`config.mk`:
```
export PLATFORM = asap7
export DESIGN_NAME = sync_fifo_flat
export DESIGN_NICKNAME = d
export VERILOG_FILES = /design/src/rtl/sync_fifo_if.sv /design/src/rtl/sync_fifo.sv /design/src/flat_wrapper.sv
export SDC_FILE = /design/constraint.sdc
export NUM_CORES = 1
export LEC_CHECK = 0
export ABC_AREA = 1
export ABC_CLOCK_PERIOD_IN_PS = 315
export BUFFER_PORTS_ARGS = -buffer_cell BUFx4_ASAP7_75t_R
export CAP_MARGIN = 20
export CORE_ASPECT_RATIO = 0.7
export CORE_UTILIZATION = 25
export CORNER = BC
export CTS_CLUSTER_SIZE = 10
export DETAILED_ROUTE_END_ITERATION = 8
export PLACE_DENSITY = 0.44
export SLEW_MARGIN = 10
export SYNTH_ARGS = -nofsm -noshare
export SYNTH_HDL_FRONTEND = slang
export SYNTH_SLANG_ARGS = --single-unit
```
`constraint.sdc`:
```
# times in ps, capacitances in fF
create_clock -name clk -period 315 [get_ports clk]
set_input_delay 63 -clock clk [delete_from_list [all_inputs] [get_ports clk]]
set_output_delay 63 -clock clk [all_outputs]
set_load 1 [all_outputs]
```
`src/rtl/sync_fifo_if.sv`:
```
// sync_fifo_if: handshake/data bundle for sync_fifo.
//   master : flush, push, din, pop, clr_err out; dout, status flags, count in
//   slave  : the FIFO side (directions mirrored)
//   WIDTH  : data word width, DEPTH : entry count (sizes count to CW bits)
interface sync_fifo_if #(
  parameter int unsigned WIDTH = 8,
  parameter int unsigned DEPTH = 8
);
  localparam int unsigned CW = $clog2(DEPTH + 1);

  logic             flush;
  logic             push;
  logic [WIDTH-1:0] din;
  logic             pop;
  logic             clr_err;
  logic [WIDTH-1:0] dout;
  logic             empty;
  logic             full;
  logic             almost_empty;
  logic             almost_full;
  logic [CW-1:0]    count;
  logic             overflow;
  logic             underflow;

  modport master (
    output flush, push, din, pop, clr_err,
    input  dout, empty, full, almost_empty, almost_full, count, overflow, underflow
  );

  modport slave (
    input  flush, push, din, pop, clr_err,
    output dout, empty, full, almost_empty, almost_full, count, overflow, underflow
  );
endinterface

```
`src/rtl/sync_fifo.sv`:
```
// sync_fifo: single-clock FWFT FIFO with inferred LUT-RAM storage, any DEPTH.
// Ports:
//   clk     : rising-edge clock
//   rst_n   : asynchronous active-low reset (contents discarded, memory kept)
//   bus     : sync_fifo_if.slave -- flush/push/din/pop/clr_err in;
//             dout (head word), empty, full, almost_empty, almost_full,
//             count (0..DEPTH), overflow, underflow out
// Build option: define SYNC_FIFO_ERR_FLAGS_EN for sticky overflow/underflow;
// otherwise both read 0, clr_err is ignored and no error registers exist.
module sync_fifo #(
  parameter int unsigned WIDTH         = 8,
  parameter int unsigned DEPTH         = 8,
  parameter int unsigned AFULL_THRESH  = DEPTH - 2,
  parameter int unsigned AEMPTY_THRESH = 1
) (
  input logic            clk,
  input logic            rst_n,
  sync_fifo_if.slave     bus
);
  localparam int unsigned CW = $clog2(DEPTH + 1);
  localparam int unsigned PW = (DEPTH > 1) ? $clog2(DEPTH) : 1;
  localparam logic [PW-1:0] LAST = PW'(DEPTH - 1);

  logic [WIDTH-1:0] mem [DEPTH];

  logic [PW-1:0] wr_ptr_q, wr_ptr_d;
  logic [PW-1:0] rd_ptr_q, rd_ptr_d;
  logic          wr_lap_q, wr_lap_d;
  logic          rd_lap_q, rd_lap_d;
  logic [CW-1:0] count_q, count_d;

  logic empty_c, full_c, push_ok, pop_ok;

  // Lap bits disambiguate equal pointers: same lap = empty, differing = full.
  always_comb begin
    empty_c = (wr_ptr_q == rd_ptr_q) && (wr_lap_q == rd_lap_q);
    full_c  = (wr_ptr_q == rd_ptr_q) && (wr_lap_q != rd_lap_q);
    push_ok = bus.push && !full_c;
    pop_ok  = bus.pop  && !empty_c;
  end

  always_comb begin
    wr_ptr_d = wr_ptr_q;
    wr_lap_d = wr_lap_q;
    rd_ptr_d = rd_ptr_q;
    rd_lap_d = rd_lap_q;
    count_d  = count_q;

    if (push_ok) begin
      if (wr_ptr_q == LAST) begin
        wr_ptr_d = '0;
        wr_lap_d = ~wr_lap_q;
      end else begin
        wr_ptr_d = wr_ptr_q + 1'b1;
      end
    end

    if (pop_ok) begin
      if (rd_ptr_q == LAST) begin
        rd_ptr_d = '0;
        rd_lap_d = ~rd_lap_q;
      end else begin
        rd_ptr_d = rd_ptr_q + 1'b1;
      end
    end

    if (push_ok && !pop_ok) begin
      count_d = count_q + 1'b1;
    end else if (pop_ok && !push_ok) begin
      count_d = count_q - 1'b1;
    end

    if (bus.flush) begin
      wr_ptr_d = '0;
      wr_lap_d = 1'b0;
      rd_ptr_d = '0;
      rd_lap_d = 1'b0;
      count_d  = '0;
    end
  end

  always_ff @(posedge clk or negedge rst_n) begin
    if (!rst_n) begin
      wr_ptr_q <= '0;
      wr_lap_q <= 1'b0;
      rd_ptr_q <= '0;
      rd_lap_q <= 1'b0;
      count_q  <= '0;
    end else begin
      wr_ptr_q <= wr_ptr_d;
      wr_lap_q <= wr_lap_d;
      rd_ptr_q <= rd_ptr_d;
      rd_lap_q <= rd_lap_d;
      count_q  <= count_d;
    end
  end

  // Storage has no reset so it maps onto distributed RAM.
  always_ff @(posedge clk) begin
    if (push_ok && !bus.flush) begin
      mem[wr_ptr_q] <= bus.din;
    end
  end

  assign bus.dout         = mem[rd_ptr_q];
  assign bus.empty        = empty_c;
  assign bus.full         = full_c;
  assign bus.count        = count_q;
  assign bus.almost_full  = 32'(count_q) >= AFULL_THRESH;
  assign bus.almost_empty = 32'(count_q) <= AEMPTY_THRESH;

`ifdef SYNC_FIFO_ERR_FLAGS_EN
  logic overflow_q, overflow_d;
  logic underflow_q, underflow_d;

  // A refusal in the same cycle as clr_err wins, keeping the flag set.
  always_comb begin
    overflow_d  = (overflow_q  && !bus.clr_err) || (bus.push && full_c);
    underflow_d = (underflow_q && !bus.clr_err) || (bus.pop  && empty_c);
  end

  always_ff @(posedge clk or negedge rst_n) begin
    if (!rst_n) begin
      overflow_q  <= 1'b0;
      underflow_q <= 1'b0;
    end else begin
      overflow_q  <= overflow_d;
      underflow_q <= underflow_d;
    end
  end

  assign bus.overflow  = overflow_q;
  assign bus.underflow = underflow_q;
`else
  assign bus.overflow  = 1'b0;
  assign bus.underflow = 1'b0;
`endif
endmodule

```
`src/flat_wrapper.sv`:
```
// flat-port wrapper written by rule: the top's interface ports become plain ports
module sync_fifo_flat 
#(
  parameter int unsigned WIDTH         = 8,
  parameter int unsigned DEPTH         = 8,
  parameter int unsigned AFULL_THRESH  = DEPTH - 2,
  parameter int unsigned AEMPTY_THRESH = 1
)
  (clk, rst_n, bus_flush, bus_push, bus_din, bus_pop, bus_clr_err, bus_dout, bus_empty, bus_full, bus_almost_empty, bus_almost_full, bus_count, bus_overflow, bus_underflow);
  sync_fifo_if #(.WIDTH(WIDTH), .DEPTH(DEPTH)) bus_i ();
  input logic clk;
  input logic rst_n;
  input wire logic [$bits(bus_i.flush)-1:0] bus_flush;
  input wire logic [$bits(bus_i.push)-1:0] bus_push;
  input wire logic [$bits(bus_i.din)-1:0] bus_din;
  input wire logic [$bits(bus_i.pop)-1:0] bus_pop;
  input wire logic [$bits(bus_i.clr_err)-1:0] bus_clr_err;
  output wire logic [$bits(bus_i.dout)-1:0] bus_dout;
  output wire logic [$bits(bus_i.empty)-1:0] bus_empty;
  output wire logic [$bits(bus_i.full)-1:0] bus_full;
  output wire logic [$bits(bus_i.almost_empty)-1:0] bus_almost_empty;
  output wire logic [$bits(bus_i.almost_full)-1:0] bus_almost_full;
  output wire logic [$bits(bus_i.count)-1:0] bus_count;
  output wire logic [$bits(bus_i.overflow)-1:0] bus_overflow;
  output wire logic [$bits(bus_i.underflow)-1:0] bus_underflow;
  assign bus_i.flush = bus_flush;
  assign bus_i.push = bus_push;
  assign bus_i.din = bus_din;
  assign bus_i.pop = bus_pop;
  assign bus_i.clr_err = bus_clr_err;
  assign bus_dout = bus_i.dout;
  assign bus_empty = bus_i.empty;
  assign bus_full = bus_i.full;
  assign bus_almost_empty = bus_i.almost_empty;
  assign bus_almost_full = bus_i.almost_full;
  assign bus_count = bus_i.count;
  assign bus_overflow = bus_i.overflow;
  assign bus_underflow = bus_i.underflow;
  sync_fifo #(.WIDTH(WIDTH), .DEPTH(DEPTH), .AFULL_THRESH(AFULL_THRESH), .AEMPTY_THRESH(AEMPTY_THRESH)) u_core (.clk(clk), .rst_n(rst_n), .bus(bus_i));
endmodule
```
`asap7_excerpts/config.mk`:
```
# From asap7/config.mk (excerpt)
# The design's config.mk overrides what is set with ?=.
export DONT_USE_CELLS          = *x1p*_ASAP7* *xp*_ASAP7*
export DONT_USE_CELLS          += SDF* ICG*
export IO_PLACER_H             ?= M4
export IO_PLACER_V             ?= M5
export MIN_ROUTING_LAYER       ?= M2
export MIN_CLK_ROUTING_LAYER   ?= M4
export MAX_ROUTING_LAYER       ?= M7
```
`asap7_excerpts/tech.lef`:
```
# From asap7/lef/asap7_tech_1x_201209.lef (excerpt)
LAYER M1
  TYPE ROUTING ;
  DIRECTION VERTICAL ;
  PITCH 0.036 ;
  WIDTH 0.018 ;
END M1
LAYER M2
  TYPE ROUTING ;
  DIRECTION HORIZONTAL ;
  WIDTH 0.018 ;
  PITCH 0.045 0.036 ;
END M2
LAYER M3
  TYPE ROUTING ;
  DIRECTION VERTICAL ;
  PITCH 0.036 ;
  WIDTH 0.018 ;
END M3
LAYER M4
  TYPE ROUTING ;
  DIRECTION HORIZONTAL ;
  PITCH 0.048 ;
  WIDTH 0.024 ;
END M4
LAYER M5
  TYPE ROUTING ;
  DIRECTION VERTICAL ;
  PITCH 0.048 ;
  WIDTH 0.024 ;
END M5
LAYER M6
  TYPE ROUTING ;
  DIRECTION HORIZONTAL ;
  PITCH 0.064 ;
  WIDTH 0.032 ;
END M6
LAYER M7
  TYPE ROUTING ;
  DIRECTION VERTICAL ;
  PITCH 0.064 ;
  WIDTH 0.032 ;
  TYPE ROUTING ;
  DIRECTION VERTICAL ;
END M7
# From asap7/lef/asap7sc7p5t_28_R_1x_220121a.lef (excerpt)
SITE asap7sc7p5t
  CLASS CORE ;
  SIZE 0.054 BY 0.270 ;
END asap7sc7p5t
```
`asap7_excerpts/setRC.tcl`:
```
# From asap7/setRC.tcl (excerpt)
# Resistance in kohm and capacitance in fF, per um of wire. Final timing uses extracted values instead.
set_layer_rc -layer M2 -resistance 4.62311E-02 -capacitance 1.84542E-01
set_layer_rc -layer M3 -resistance 3.63251E-02 -capacitance 1.53955E-01
set_layer_rc -layer M4 -resistance 2.03083E-02 -capacitance 1.89434E-01
set_layer_rc -layer M5 -resistance 1.93005E-02 -capacitance 1.71593E-01
set_layer_rc -layer M6 -resistance 1.18619E-02 -capacitance 1.76146E-01
set_layer_rc -layer M7 -resistance 1.25311E-02 -capacitance 1.47030E-01
set_wire_rc -signal -resistance 3.23151E-02 -capacitance 1.73323E-01
set_wire_rc -clock -resistance 5.13971E-02 -capacitance 1.44549E-01
```
`asap7_excerpts/cells.lib`:
```
/* Parts of the Liberty data used for synthesis and timing (excerpt, values as in the source).
   Cells: for some kinds of gate, the type with the most total area after synthesis (run 1). Some
   cells of the worst setup path after synthesis (run 1) are included. Some of that path's arcs have
   their delay table, with only the index points near the path's slews and loads. Units and nominal
   conditions, the same in each file, are given once. Other cells, attributes and tables are
   omitted. */
/* asap7/lib/NLDM/asap7sc7p5t_AO_RVT_FF_nldm_211120.lib.gz */
library (asap7sc7p5t_AO_RVT_FF_nldm_211120) {
  delay_model : table_lookup;
  capacitive_load_unit (1,ff);
  leakage_power_unit : "1pW";
  time_unit : "1ps";
  voltage_unit : "1V";
  nom_temperature : 0;
  nom_voltage : 0.77;
  operating_conditions (PVT_0P77V_0C) {
    process : 1;
    temperature : 0;
    voltage : 0.77;
  }
  lu_table_template (delay_template_7x7_x1) {
    variable_1 : input_net_transition;
    variable_2 : total_output_net_capacitance;
  }
  cell (AO21x1_ASAP7_75t_R) {
    area : 0.08748;
    leakage_power () {
      value : 82.0151;
    }
    pin (Y) {
      direction : output;
      function : "(A1 * A2) + (B)";
      timing () {
        related_pin : "A2";
        timing_sense : positive_unate;
        timing_type : combinational;
        cell_fall (delay_template_7x7_x1) {
          index_1 ("5, 10");
          index_2 ("0.72, 1.44");
          values ( \
            "13.5205, 15.6911", \
            "14.8948, 17.0571" \
          );
        }
      }
    }
    pin (A1) {
      direction : input;
      capacitance : 0.620008;
    }
    pin (A2) {
      direction : input;
      capacitance : 0.634173;
    }
    pin (B) {
      direction : input;
      capacitance : 0.634463;
    }
  }
}
/* asap7/lib/NLDM/asap7sc7p5t_INVBUF_RVT_FF_nldm_220122.lib.gz */
library (asap7sc7p5t_INVBUF_RVT_FF_nldm_211120) {
  lu_table_template (delay_template_7x7_x1) {
    variable_1 : input_net_transition;
    variable_2 : total_output_net_capacitance;
  }
  cell (BUFx2_ASAP7_75t_R) {
    area : 0.0729;
    pin (Y) {
      direction : output;
      function : "A";
      timing () {
        related_pin : "A";
        timing_sense : positive_unate;
        timing_type : combinational;
        cell_fall (delay_template_7x7_x1) {
          index_1 ("20, 40");
          index_2 ("2.88, 5.76, 11.52, 23.04");
          values ( \
            "20.3794, 24.1683, 31.066, 44.5322", \
            "25.2633, 29.1814, 36.1697, 49.6531" \
          );
        }
      }
    }
    pin (A) {
      direction : input;
      capacitance : 0.577042;
    }
  }
  cell (INVx1_ASAP7_75t_R) {
    area : 0.04374;
    pin (Y) {
      direction : output;
      function : "!A";
      timing () {
        related_pin : "A";
        timing_sense : negative_unate;
        timing_type : combinational;
        cell_fall (delay_template_7x7_x1) {
          index_1 ("20, 40, 80");
          index_2 ("2.88, 5.76");
          values ( \
            "14.3589, 21.2492", \
            "18.6943, 27.2499", \
            "24.021, 35.6269" \
          );
        }
      }
    }
    pin (A) {
      direction : input;
      capacitance : 0.683716;
    }
  }
}
/* asap7/lib/NLDM/asap7sc7p5t_OA_RVT_FF_nldm_211120.lib.gz */
library (asap7sc7p5t_OA_RVT_FF_nldm_211120) {
  cell (OA21x2_ASAP7_75t_R) {
    area : 0.10206;
    leakage_power () {
      value : 118.393;
    }
    pin (Y) {
      direction : output;
      function : "(A1 * B) + (A2 * B)";
    }
    pin (A1) {
      direction : input;
      capacitance : 0.618357;
    }
    pin (A2) {
      direction : input;
      capacitance : 0.64849;
    }
    pin (B) {
      direction : input;
      capacitance : 0.636321;
    }
  }
}
/* asap7/lib/NLDM/asap7sc7p5t_SIMPLE_RVT_FF_nldm_211120.lib.gz */
library (asap7sc7p5t_SIMPLE_RVT_FF_nldm_250407) {
  lu_table_template (delay_template_7x7) {
    variable_1 : input_net_transition;
    variable_2 : total_output_net_capacitance;
  }
  cell (NAND2x1_ASAP7_75t_R) {
    area : 0.08748;
    cell_leakage_power : 73.0228;
    leakage_power () {
      value : 73.0228;
    }
    pin (Y) {
      direction : output;
      function : "(!A) + (!B)";
      timing () {
        related_pin : "A";
        timing_sense : negative_unate;
        timing_type : combinational;
        cell_rise (delay_template_7x7) {
          index_1 ("5, 10");
          index_2 ("0.72, 1.44, 2.88");
          values ( \
            "7.75494, 9.7572, 13.6493", \
            "9.39398, 11.4082, 15.3268" \
          );
        }
      }
    }
    pin (A) {
      direction : input;
      capacitance : 1.07898;
    }
    pin (B) {
      direction : input;
      capacitance : 1.08055;
    }
  }
}
/* asap7/lib/NLDM/asap7sc7p5t_SEQ_RVT_FF_nldm_220123.lib */
library (asap7sc7p5t_SEQ_RVT_FF_nldm_220123) {
  cell (DFFHQNx1_ASAP7_75t_R) {
    area : 0.2916;
    leakage_power () {
      value : 150.698;
    }
    pin (QN) {
      direction : output;
      function : "IQN";
    }
    pin (CLK) {
      direction : input;
      capacitance : 0.52201;
    }
    pin (D) {
      direction : input;
      capacitance : 0.62135;
    }
    ff (IQN,IQNN) {
      clocked_on : "CLK";
      next_state : "!D";
    }
  }
}
```
# Word level (Yosys, flattened, before mapping)
# Memory sizes are Yosys's and may differ from the RTL's.
# Index checks and enable logic that the tools add are counted.
# Widths: inputs -> output; s select.
[totals]
elab_cells = 55
ff_bits = 12
mem_bits_rw = 64
memories = 1
in_bits = 14
[op_classes]
muxes = 17
bitwise = 2
n_reduce_logical = 19
n_addsub = 4
n_eq_ne = 5
magnitude_cmp = 2
[memory_table]
columns = ["memory", "depth", "width", "read_ports", "rd_ports_with_merged_regs", "wr", "line", "rtl"]
rows = [
  ["u_core.mem", 8, 8, 1, 0, 1, "sync_fifo.sv:24", "logic [WIDTH-1:0] mem [DEPTH];"],
]
[ops]
columns = ["cell", "count"]
rows = [
  ["$mux 3", 6],
  ["$mux 4", 3],
  ["$mux 1", 8],
  ["$reduce_bool 2->1", 4],
  ["$logic_and 1x1->1", 7],
  ["$add 3x1->3 const B", 2],
  ["$eq 3x3->1 const B", 2],
  ["$logic_not 1->1", 5],
  ["$add 4x1->4 const B", 1],
  ["$ge 4x3->1 const B", 1],
  ["$le 4x1->1 const B", 1],
  ["$reduce_and 2->1", 2],
  ["$sub 4x1->4 const B", 1],
  ["$eq 3x3->1", 1],
  ["$reduce_bool 3->1", 1],
  ["$not 1->1", 2],
  ["$eq 1x1->1", 1],
  ["$ne 1x1->1", 1],
]

# Longest topological paths before layout
# Gate-level depths: netlist (run 1).
[logic_depth]
depth_word = 9
ltp_mapped = 10

# Least setup slack after synthesis (run 1)
# OpenSTA, ideal clock, no wires.
[synth_timing]
path_kind = "reg-to-output"
from = "register u_core.rd_ptr_q[1]"
to = "output bus_dout[5]"
required_time_ps = 252.0
stages_incl_launch_ff = 8
setup_slack_ps = 76.0
n_path_buf = 2
t_arrival_ps = 176.0
cell_sequence = "DFFASRHQNx1 BUFx2 INVx1 BUFx2 AO21x1 AO21x1 AO21x1 NAND2x1"
[synth_via]
elab_chain_len = 1
[synth_rtl]
columns = ["element", "line", "rtl"]
rows = [
  ["from (decl)", "sync_fifo.sv:27", "logic [PW-1:0] rd_ptr_q, rd_ptr_d;"],
  ["from (signal assigned)", "sync_fifo.sv:92", "rd_ptr_q <= rd_ptr_d;"],
  ["$mem_v2 8x8", "--", ""],
  ["to (decl)", "flat_wrapper.sv:18", "output wire logic [$bits(bus_i.dout)-1:0] bus_dout;"],
]
# Every way passes these cells.

# Worst setup path after layout (run 1)
[layout_timing]
from = "register u_core.rd_ptr_q[0]"
to = "output bus_dout[5]"
# The elaborated chain is that of the path after synthesis.

# Cells and area after synthesis (run 1), for the excerpt's cell types
[synth_cells_by_type]
columns = ["cell", "count", "total_area_um2"]
rows = [
  ["DFFHQNx1", 64, 18.662],
  ["AO21x1", 109, 9.535],
  ["NAND2x1", 88, 7.698],
  ["OA21x2", 42, 4.287],
  ["BUFx2", 27, 1.968],
  ["INVx1", 12, 0.525],
  ["other types (19)", 109, 16.898],
  ["all cells", 451, 59.574],
]

# Worst setup path after synthesis (run 1), arc by arc
# OpenSTA, ideal clock, no wires.
[synth_path_start]
path_kind = "reg-to-output"
launch_clk_at_ps = 0.0
[synth_arcs]
columns = ["cell", "arc", "edges", "input_transition_ps", "fanout", "output_load_fF", "cell_delay_ps"]
rows = [
  ["DFFASRHQNx1", "CLK -> QN", "rise -> rise", 0.0, 3, 3.34, 46.3],
  ["BUFx2", "A -> Y", "rise -> rise", 30.1, 10, 6.75, 26.7],
  ["INVx1", "A -> Y", "rise -> fall", 23.3, 7, 4.38, 18.8],
  ["BUFx2", "A -> Y", "fall -> fall", 25.7, 10, 6.34, 26.3],
  ["AO21x1", "B -> Y", "fall -> fall", 19.0, 1, 0.63, 17.7],
  ["AO21x1", "B -> Y", "fall -> fall", 7.0, 1, 0.63, 15.2],
  ["AO21x1", "A2 -> Y", "fall -> fall", 7.0, 1, 1.05, 15.1],
  ["NAND2x1", "A -> Y", "fall -> rise", 9.0, 1, 1.00, 9.8],
]
[synth_capture]
t_arrival_ps = 176.0
required_time_ps = 252.0
setup_slack_ps = 76.0

==> flow_summary.json, run 1 <==
{
  "seqCellArea_um2": 23.2,
  "p_int_mw": 1.08,
  "power_mw": 1.59,
  "timing.rr.start": "u_core.wr_ptr_q[1]",
  "grt_pass1_wl_um": 1950,
  "path_class": "reg -> out",
  "fin_cells": 574,
  "slowest_stage": "DFFASRHQNx1",
  "postSynthAreaPerCell_um2": 0.132,
  "tritoncts": "built",
  "gp_congestion": 0.541,
  "layout.nets": 489,
  "ys_seq_area_frac": 0.390,
  "die_w_um": 20.5,
  "grt.overflow.total": 0,
  "synth_ff_type": "DFFHQNx1",
  "worst-path-max-fanout": 32,
  "power_frac_comb": 0.395,
  "synth_area_um2": 59.6,
  "drive_gt1_frac": 0.250,
  "status": "finished, final reports clean",
  "clock_skew_ps": 2.82,
  "drv_slew": 0,
  "wl_per_cell_um": 2.15,
  "p_seq_frac": 0.401,
  "io-pin-count": 32,
  "ctsHtreeMaxLevel": 3,
  "drt_iter0_drc": 35,
  "n_fill_cell": 1065,
  "core_region_area_um2": 234,
  "grt_use_total": 0.0513,
  "synth_cell_types": 25,
  "dp.cells": 556,
  "first_global_vias": 3705,
  "finalSetupTns_ps": 0,
  "start_kind": "flip-flop",
  "setup_viol": 0,
  "cts_hold_buffers": 0,
  "cp_data_required_time_ps": 252,
  "via_count": 3837,
  "port_buffers": 28,
  "clockPowerShare": 0.204,
  "cp-end-kind": "primary output",
  "numClockSinks": 76,
  "ff2ff_setup_slack_ps": 16,
  "slew-limit-headroom": 0.503,
  "rsz0062_at_grt": "false",
  "final_common_cell": "AO21x1",
  "via_per_inst": 6.68,
  "worstSkewPairLatency_ps": 48,
  "cap_violations": 0,
  "design.die.area_um2": 305,
  "cp_top_family": "buffers and inverters",
  "max_freq_mhz": 3330,
  "ant_nets": 0,
  "area_growth_pct": 10.7,
  "ys_ff_latch": 76,
  "cp.buffers_inverters": 2,
  "worst-endpoint-arrival_ps": 237,
  "hold_ws_ps": 13.3,
  "p_switching_mw": 0.510,
  "num_rows": 47,
  "finalHoldViolations": 0,
  "initial_core_util": 0.255,
  "hp-class": "in -> async",
  "ys_warn_count": 1,
  "grt_start_max_net_pins": 50,
  "rr_endpoint": "u_core.mem[1][4]",
  "synthCells": 451,
  "cp_cell_sequence": "BUFx4 > AO21x1 > AO21x1 > AO21x1 > NAND2x1 > BUFx4",
  "multiInputGateArea_um2": 32.6,
  "ctsRootBufferMaster": "BUFx4",
  "final.min_clock_period_ps": 300,
  "r2r_cells": 7,
  "numCtsBuffers": 9,
  "power_density_nw_per_um2": 24100,
  "die_y_um": 14.9,
  "cp_slowest_stage_delay_ps": 52,
  "postRouteWirelength_um": 1240,
  "final_cell_mix": "AO21x1, NAND2x1, DFFHQNx1, OA21x2, BUFx4",
  "period_share": 0.953,
  "switching_share": 0.321,
  "dpl.hpwl_um": 808,
  "cts.path.max_buffers": 2,
  "irDropWorstVdd_uv": 3890,
  "synthArstFlopShare": 0.158,
  "tightest_slew_ps": 159,
  "antenna-diode-count": 0,
  "first_pass_iters": 2,
  "cts.clk_slew.worst_paths_ps": 19,
  "remaining_drc_errors": 0,
  "path_common_cell": "AO21x1",
  "p_leak_nw": 40.9
}
cells by family (layout without fill, tap and decap cells):
group / count (synthesis) / count (layout) / share of synthesized area
AO/OA/AOI/OAI: 164 / 164 / 0.257
AND/OR/NAND/NOR: 146 / 146 / 0.257
flip-flops: 76 / 76 / 0.390
buffers and inverters: 51 / 68 / 0.0619
XOR/XNOR: 12 / 12 / 0.0328
other: 2 / 14 / 0.00147
synth_stat cells (2+ instances only):
library cell	n	area share
AO21x1	109	0.16
NAND2x1	88	0.13
OAI21x1	7	0.014
NOR2x1	15	0.022
AND2x2	5	0.0073
DFFHQNx1	64	0.31
AOI21x1	6	0.012
DFFASRHQNx1	12	0.076
AND3x1	2	0.0029
BUFx2	27	0.033
XOR2x2	9	0.024
NAND3x1	27	0.073
BUFx3	4	0.0059
NAND2x2	6	0.015
INVx2	2	0.0020
OA21x2	42	0.072
INVx1	12	0.0088
NOR3x1	2	0.0054
BUFx4f	5	0.0098
XNOR2x1	2	0.0059
layout make-up:
type	instances	area share
Multi-Input combinational cell	322	0.494
Tie cell	14	0.00929
Clock inverter	3	0.00376
Sequential cell	76	0.352
Inverter	14	0.00973
Tap cell	94	0.0416
Timing Repair Buffer	38	0.0577
Clock buffer	13	0.0318
routing by layer:
layer | vias to the layer above | wire, µm | GRT usage
M7 | - | 0 | 0
M6 | 0 | 0 | 0
M5 | 0 | 40 | 0.0166
M4 | 35 | 55 | 0.0138
M3 | 124 | 578 | 0.0956
M2 | 2150 | 562 | 0.125
M1 | 1528 | - | -
power by group through the flow:
stage | combinational (mW) | clock, mW | sequential (mW)
2_1_floorplan | 0.518 | 0 | 0.639
3_3_place_gp | 0.623 | 0 | 0.654
3_5_place_dp | 0.626 | 0 | 0.655
4_1_cts | 0.628 | 0.330 | 0.639
5_1_grt | 0.659 | 0.339 | 0.645
6_report | 0.628 | 0.324 | 0.638
what timing repair did:
action / 4_1_cts / 5_1_grt
gates resized for setup: 0 / 1
setup endpoints to repair: 0 / 4
hold endpoints to repair: 0 / 0
setup buffers: 0 / 2
through the flow:
| step | area [µm²] | utilization | setup WS (ps) |
|---|---|---|---|
| floorplan | 60.1 | - | 76.0 |
| global placement | 63.4 | 0.271 | 51.1 |
| detailed placement | 63.4 | 0.271 | 49.7 |
| CTS | 65.8 | 0.281 | 3.25 |
| global route | 65.9 | 0.282 | 4.48 |
| finish | 65.9 | 0.282 | 14.9 |
worst register-to-register path, stage by stage (launching register included):
cell	delay, ps
DFFASRHQNx1	70
XNOR2x1	30
NAND3x1	15
OAI21x1	37
NOR3x1	20
BUFx6f	24
AO21x1	86
NAND2x1	8
worst max-delay path by stage:
stage,start,end,cells after the start
6_report,u_core.rd_ptr_q[0],bus_dout[5],6
5_1_grt,u_core.rd_ptr_q[0],bus_dout[4],6
4_1_cts,u_core.rd_ptr_q[0],bus_dout[5],6
3_5_place_dp,u_core.wr_ptr_q[1],u_core.mem[4][2],6
3_3_place_gp,u_core.wr_ptr_q[1],u_core.mem[2][5],6
2_1_floorplan,u_core.rd_ptr_q[1],bus_dout[5],7
flip-flops by register name, indices dropped and copies added (netlist names):
name,cells
u_core.rd_ptr_q,3
u_core.wr_lap_q,1
u_core.wr_ptr_q,3
u_core.bus.count,4
u_core.mem,64
u_core.rd_lap_q,1
Power figures use the tool's default switching activity.
==> run 2: changes to the inputs <==
--- a/config.mk
+++ b/config.mk
@@ -5,7 +5,7 @@
 export SDC_FILE = /design/constraint.sdc
 export NUM_CORES = 1
 export LEC_CHECK = 0
-export ABC_AREA = 1
+export ABC_AREA = 0
 export ABC_CLOCK_PERIOD_IN_PS = 315
 export BUFFER_PORTS_ARGS = -buffer_cell BUFx4_ASAP7_75t_R
 export CAP_MARGIN = 20
==> flow_summary.json, run 2 <==
{
  "status": "finished, final reports clean",
  "synth_area_um2": 59.7,
  "layout.nets": 492,
  "start_kind": "flip-flop",
  "tritoncts": "built",
  "preCtsSetupSlack_ps": 44.4,
  "num_rows": 47,
  "timing.rr.start": "u_core.rd_ptr_q[1]",
  "finalSetupTns_ps": 0,
  "synthArstFlopShare": 0.158,
  "rr_endpoint": "u_core.mem[6][1]",
  "largest_register_ff_count": 64,
  "slew-limit-headroom": 0.743,
  "p_seq_frac": 0.441,
  "hold_ws_ps": 13.8,
  "cts_hold_buffers": 0,
  "synth_cell_types": 38,
  "postRouteWirelength_um": 1250,
  "final_common_cell": "NAND2x1",
  "postCtsSetupBuffers": 3,
  "drive_gt1_frac": 0.346,
  "synth_ff_type": "DFFHQNx1",
  "synthCells": 452,
  "final.min_clock_period_ps": 297,
  "netlist_top_cells_count": "NAND2x1, DFFHQNx1, OA21x2, INVx1, AO21x1",
  "ctsResizeCount": 0,
  "p_switching_mw": 0.384,
  "via_count": 3915,
  "core_region_area_um2": 234,
  "clockPowerShare": 0.201,
  "grt_use_total": 0.0524,
  "yosys.area.top_type_share": 0.313,
  "place_area_um2": 62.7,
  "io-pin-count": 32,
  "path_class": "reg -> out",
  "ant_nets": 0,
  "grt_pass1_wl_um": 1980,
  "setup_viol": 0,
  "irDropWorstVdd_uv": 3560,
  "finalHoldViolations": 0,
  "synthTopCellsByArea": "DFFHQNx1, NAND2x1, OA21x2, DFFASRHQNx1, OA211x2",
  "numClockSinks": 76,
  "max_freq_mhz": 3370,
  "drv_slew": 0,
  "via_per_inst": 6.79,
  "first_pass_iters": 3,
  "p_int_mw": 0.829,
  "wl_per_cell_um": 2.16,
  "rsz0062_at_grt": "false",
  "ys_seq_area_frac": 0.389,
  "tightest_slew_ps": 82.3,
  "power_frac_comb": 0.358,
  "fin_cells": 577,
  "die_y_um": 14.9,
  "p_leak_nw": 40.5,
  "ctsHtreeMaxLevel": 3,
  "numCtsBuffers": 9,
  "dpl.hpwl_um": 859,
  "ys_warn_count": 1,
  "yosysMostFrequentCell": "NAND2x1",
  "antenna-diode-count": 0,
  "final_cell_mix": "NAND2x1, DFFHQNx1, OA21x2, BUFx4, INVx1",
  "area_growth_pct": 8.21,
  "worst-endpoint-arrival_ps": 234,
  "postSynthAreaPerCell_um2": 0.132,
  "remaining_drc_errors": 0,
  "cts.path.max_buffers": 2,
  "power_density_nw_per_um2": 18800,
  "ff2ff_setup_slack_ps": 61,
  "cp-end-kind": "primary output",
  "ys_ff_latch": 76,
  "design_area_um2": 64.6,
  "drt_iter0_drc": 93,
  "period_share": 0.942,
  "switching_share": 0.317,
  "clock_skew_ps": 3.01,
  "grt.overflow.total": 0,
  "worst-path-max-fanout": 32,
  "ctsRootBufferMaster": "BUFx4",
  "cap_violations": 0,
  "port_buffers": 28,
  "dp.cells": 558,
  "worstSkewPairLatency_ps": 48,
  "yosys.area.top_type": "DFFHQNx1",
  "hp-class": "in -> async",
  "initial_core_util": 0.255,
  "r2r_cells": 9,
  "design.die.area_um2": 306,
  "first_global_vias": 3600,
  "die_w_um": 20.5,
  "cp_data_required_time_ps": 252,
  "regMostFlops": "u_core.mem",
  "grt_start_max_net_pins": 33,
  "cts.clk_slew.worst_paths_ps": 20,
  "gp_congestion": 0.527,
  "setup_ws_ps": 18.4
}
## run 2: worst max-delay path by stage
stage                     cells after the start          startpoint               end
after floorplan                               6  u_core.rd_ptr_q[1]       bus_dout[6]
after global placement                        7           bus_flush  u_core.mem[6][5]
after detailed placement                      7           bus_flush  u_core.mem[6][5]
after CTS                                     4  u_core.rd_ptr_q[2]       bus_dout[7]
after global routing                          4  u_core.rd_ptr_q[2]       bus_dout[7]
final                                         6  u_core.rd_ptr_q[1]       bus_dout[7]
## run 2: worst max-delay path, cell delays in order, from the launching register on
cell	delay, ps
DFFASRHQNx1	46
BUFx3	18
BUFx6f	21
OA211x2	36
OR3x1	22
OA21x2	15
BUFx4	19
## run 2: cells by family after synthesis
family                    Yosys count  share of synthesized area
AOI/OAI and AO/OA                 131                      0.240
xor gates and xnor gates           14                     0.0383
buffers and inverters              81                      0.108
DFF                                76                      0.389
other                               2                    0.00147
and+or+nand+nor                   148                      0.223
## run 2: power by group through the flow
stage               combinational, mW  clock [mW]  sequential (mW)
floorplan                       0.360           0            0.540
global placement                0.430           0            0.550
detailed placement              0.431           0            0.551
CTS                             0.438       0.251            0.535
global route                    0.458       0.262            0.540
finish                          0.434       0.244            0.535
## run 2: layout make-up
| cell class | instances | area (µm²) |
|---|---|---|
| Timing Repair Buffer | 47 | 4.75 |
| Tie cell | 14 | 0.612 |
| Fill cell | 1065 | 169 |
| Clock inverter | 5 | 0.423 |
| Inverter | 37 | 1.68 |
| Sequential cell | 76 | 23.2 |
| Multi-Input combinational cell | 293 | 29.9 |
| Clock buffer | 11 | 1.22 |
| Tap cell | 94 | 2.74 |
## run 2: through the flow
step / utilization / power (mW)
after global routing: 0.276 / 1.26
after floorplan: - / 0.900
after CTS: 0.276 / 1.22
after global placement: 0.268 / 0.980
final: 0.276 / 1.21
after detailed placement: 0.268 / 0.982
## run 2: per-layer routing
layer | vias up | wire [µm] | GRT usage
M1 | 1538 | - | -
M2 | 2205 | 589 | 0.131
M3 | 139 | 547 | 0.0918
M4 | 33 | 68 | 0.0193
M5 | 0 | 43 | 0.0158
M6 | 0 | 0 | 0
M7 | - | 0 | 0
==> run 3: changes to the inputs <==
--- a/config.mk
+++ b/config.mk
@@ -15,6 +15,8 @@
 export CTS_CLUSTER_SIZE = 10
 export DETAILED_ROUTE_END_ITERATION = 8
 export PLACE_DENSITY = 0.44
+export RECOVER_POWER = 50
+export REMOVE_ABC_BUFFERS = 1
 export SLEW_MARGIN = 10
 export SYNTH_ARGS = -nofsm -noshare
 export SYNTH_HDL_FRONTEND = slang
==> flow_summary.json, run 3 (synthesis results as in run 2) <==
{
  "grt_use_total": 0.0501,
  "max_freq_mhz": 3330,
  "largest_register_ff_count": 64,
  "grt.overflow.total": 0,
  "power_mw": 1.26,
  "power_frac_comb": 0.335,
  "switching_share": 0.295,
  "wl_per_cell_um": 2.09,
  "first_pass_iters": 5,
  "start_kind": "flip-flop",
  "layout.nets": 489,
  "num_rows": 47,
  "io-pin-count": 32,
  "timing.rr.start": "u_core.rd_ptr_q[1]",
  "antenna-diode-count": 0,
  "status": "finished, final reports clean",
  "wl_m4_um": 75,
  "cp_top_family": "compound AO/OA/AOI/OAI gates",
  "tightest_slew_ps": 111,
  "die_y_um": 14.9,
  "grt_pass1_wl_um": 1870,
  "postRouteWirelength_um": 1200,
  "place_area_um2": 62.2,
  "first_global_vias": 3526,
  "rsz0062_at_grt": "false",
  "grt_start_max_net_pins": 37,
  "drive_gt1_frac": 0.344,
  "worstSkewPairLatency_ps": 49,
  "initial_core_util": 0.255,
  "via_count": 3856,
  "clockPowerShare": 0.239,
  "path_class": "reg -> out",
  "period_share": 0.953,
  "port_buffers": 28,
  "p_int_mw": 0.889,
  "hp-class": "in -> async",
  "drt_iter0_drc": 89,
  "setup_viol": 0,
  "ctsHtreeMaxLevel": 3,
  "p_seq_frac": 0.425,
  "cp-end-kind": "primary output",
  "p_leak_nw": 40.4,
  "clock_skew_ps": 3.39,
  "dpl.hpwl_um": 773,
  "regMostFlops": "u_core.mem",
  "cp_data_required_time_ps": 252,
  "cp_slowest_stage_delay_ps": 46,
  "worst-endpoint-arrival_ps": 237,
  "design.die.area_um2": 306,
  "ctsRootBufferMaster": "BUFx4",
  "cap_violations": 0,
  "final_common_cell": "NAND2x1",
  "design_area_um2": 64.7,
  "final.min_clock_period_ps": 300,
  "slew-limit-headroom": 0.652,
  "die_w_um": 20.5,
  "tritoncts": "built",
  "cts.clk_slew.worst_paths_ps": 19,
  "worst-path-max-fanout": 26,
  "gp_congestion": 0.543,
  "numClockSinks": 76,
  "cp_cell_sequence": "BUFx4f > INVx2 > OA211x2 > AO21x1 > OA21x2 > BUFx4",
  "final_cell_mix": "NAND2x1, DFFHQNx1, OA21x2, BUFx4, INVx1",
  "p_switching_mw": 0.373,
  "power_density_nw_per_um2": 19500,
  "irDropWorstVdd_uv": 3610,
  "ant_nets": 0,
  "drv_slew": 0,
  "numCtsBuffers": 9,
  "core_region_area_um2": 234,
  "route.m3.wl_um": 513,
  "highest_layer": "M5",
  "wl_m2_um": 587,
  "area_growth_pct": 8.33,
  "crit_start": "u_core.rd_ptr_q[0]",
  "remaining_drc_errors": 0,
  "via_per_inst": 6.72,
  "finalHoldViolations": 0,
  "slowest_stage": "DFFASRHQNx1",
  "cp.buffers_inverters": 3,
  "cts_hold_buffers": 0,
  "cts.path.max_buffers": 2
}
[run 3: cell types whose count changed in the layout (fill, tap and decap cells not counted), sizes merged]
| cell | change |
|---|---|
| INV | -3 |
[run 3: worst paths after layout]
kind | to | slack [ps] | depth (start not counted)
setup / recovery | bus_dout[1] | 15 | 6
hold / removal | u_core.bus.count[2] | 14 | 1
setup reg to reg | u_core.mem[5][6] | 59 | 7
hold reg to reg | u_core.mem[3][3] | 35 | 1
max in group asynchronous | u_core.rd_ptr_q[0] | 289 | 1
min in group clk | u_core.bus.count[3] | 28 | 2
[run 3: stage by stage]
step	cells	setup TNS, ps	setup slack, ps	utilization	hold slack [ps]
global route	574	0	3.11	0.277	10.7
CTS	571	0	5.00	0.276	11.5
detailed placement	555	0	45.3	0.266	35.0
finish	574	0	14.9	0.277	13.8
floorplan	420	-494	-23.8	-	34.1
global placement	555	0	44.5	0.266	34.8
[run 3: final cells by class]
class                           instances  area (µm²)
Multi-Input combinational cell        293        29.9
Tie cell                               14       0.612
Sequential cell                        76        23.2
Tap cell                               94        2.74
Inverter                               37        1.71
Clock inverter                          2       0.146
Clock buffer                           14        2.01
Fill cell                            1041         169
Timing Repair Buffer                   44        4.34
[run 3: power by group through the flow]
stage                     logic, mW  clock network (mW)  registers [mW]
after floorplan               0.319                   0           0.558
after global placement        0.423                   0           0.549
after detailed placement      0.425                   0           0.549
after CTS                     0.426               0.310           0.537
after global routing          0.446               0.322           0.542
final                         0.423               0.302           0.537
[run 3: worst reg2reg max path, stage by stage (launching register included)]
cell	delay [ps]
DFFASRHQNx1	50
BUFx6f	28
XOR2x1	29
OR4x2	43
INVx5	14
NOR2x1	50
NOR2x1	20
AO21x1	15
[run 3: timing repair]
action                                  4_1_cts  5_1_grt
gates resized for setup                       2        1
endpoints found under the setup margin        8        8
setup buffers                                 0        3
[run 3: per-layer routing]
| metal | vias up | global-route usage |
|---|---|---|
| M7 | - | 0 |
| M4 | 32 | 0.0213 |
| M6 | 0 | 0 |
| M2 | 2154 | 0.129 |
| M5 | 0 | 0.0116 |
| M1 | 1532 | - |
| M3 | 138 | 0.0845 |
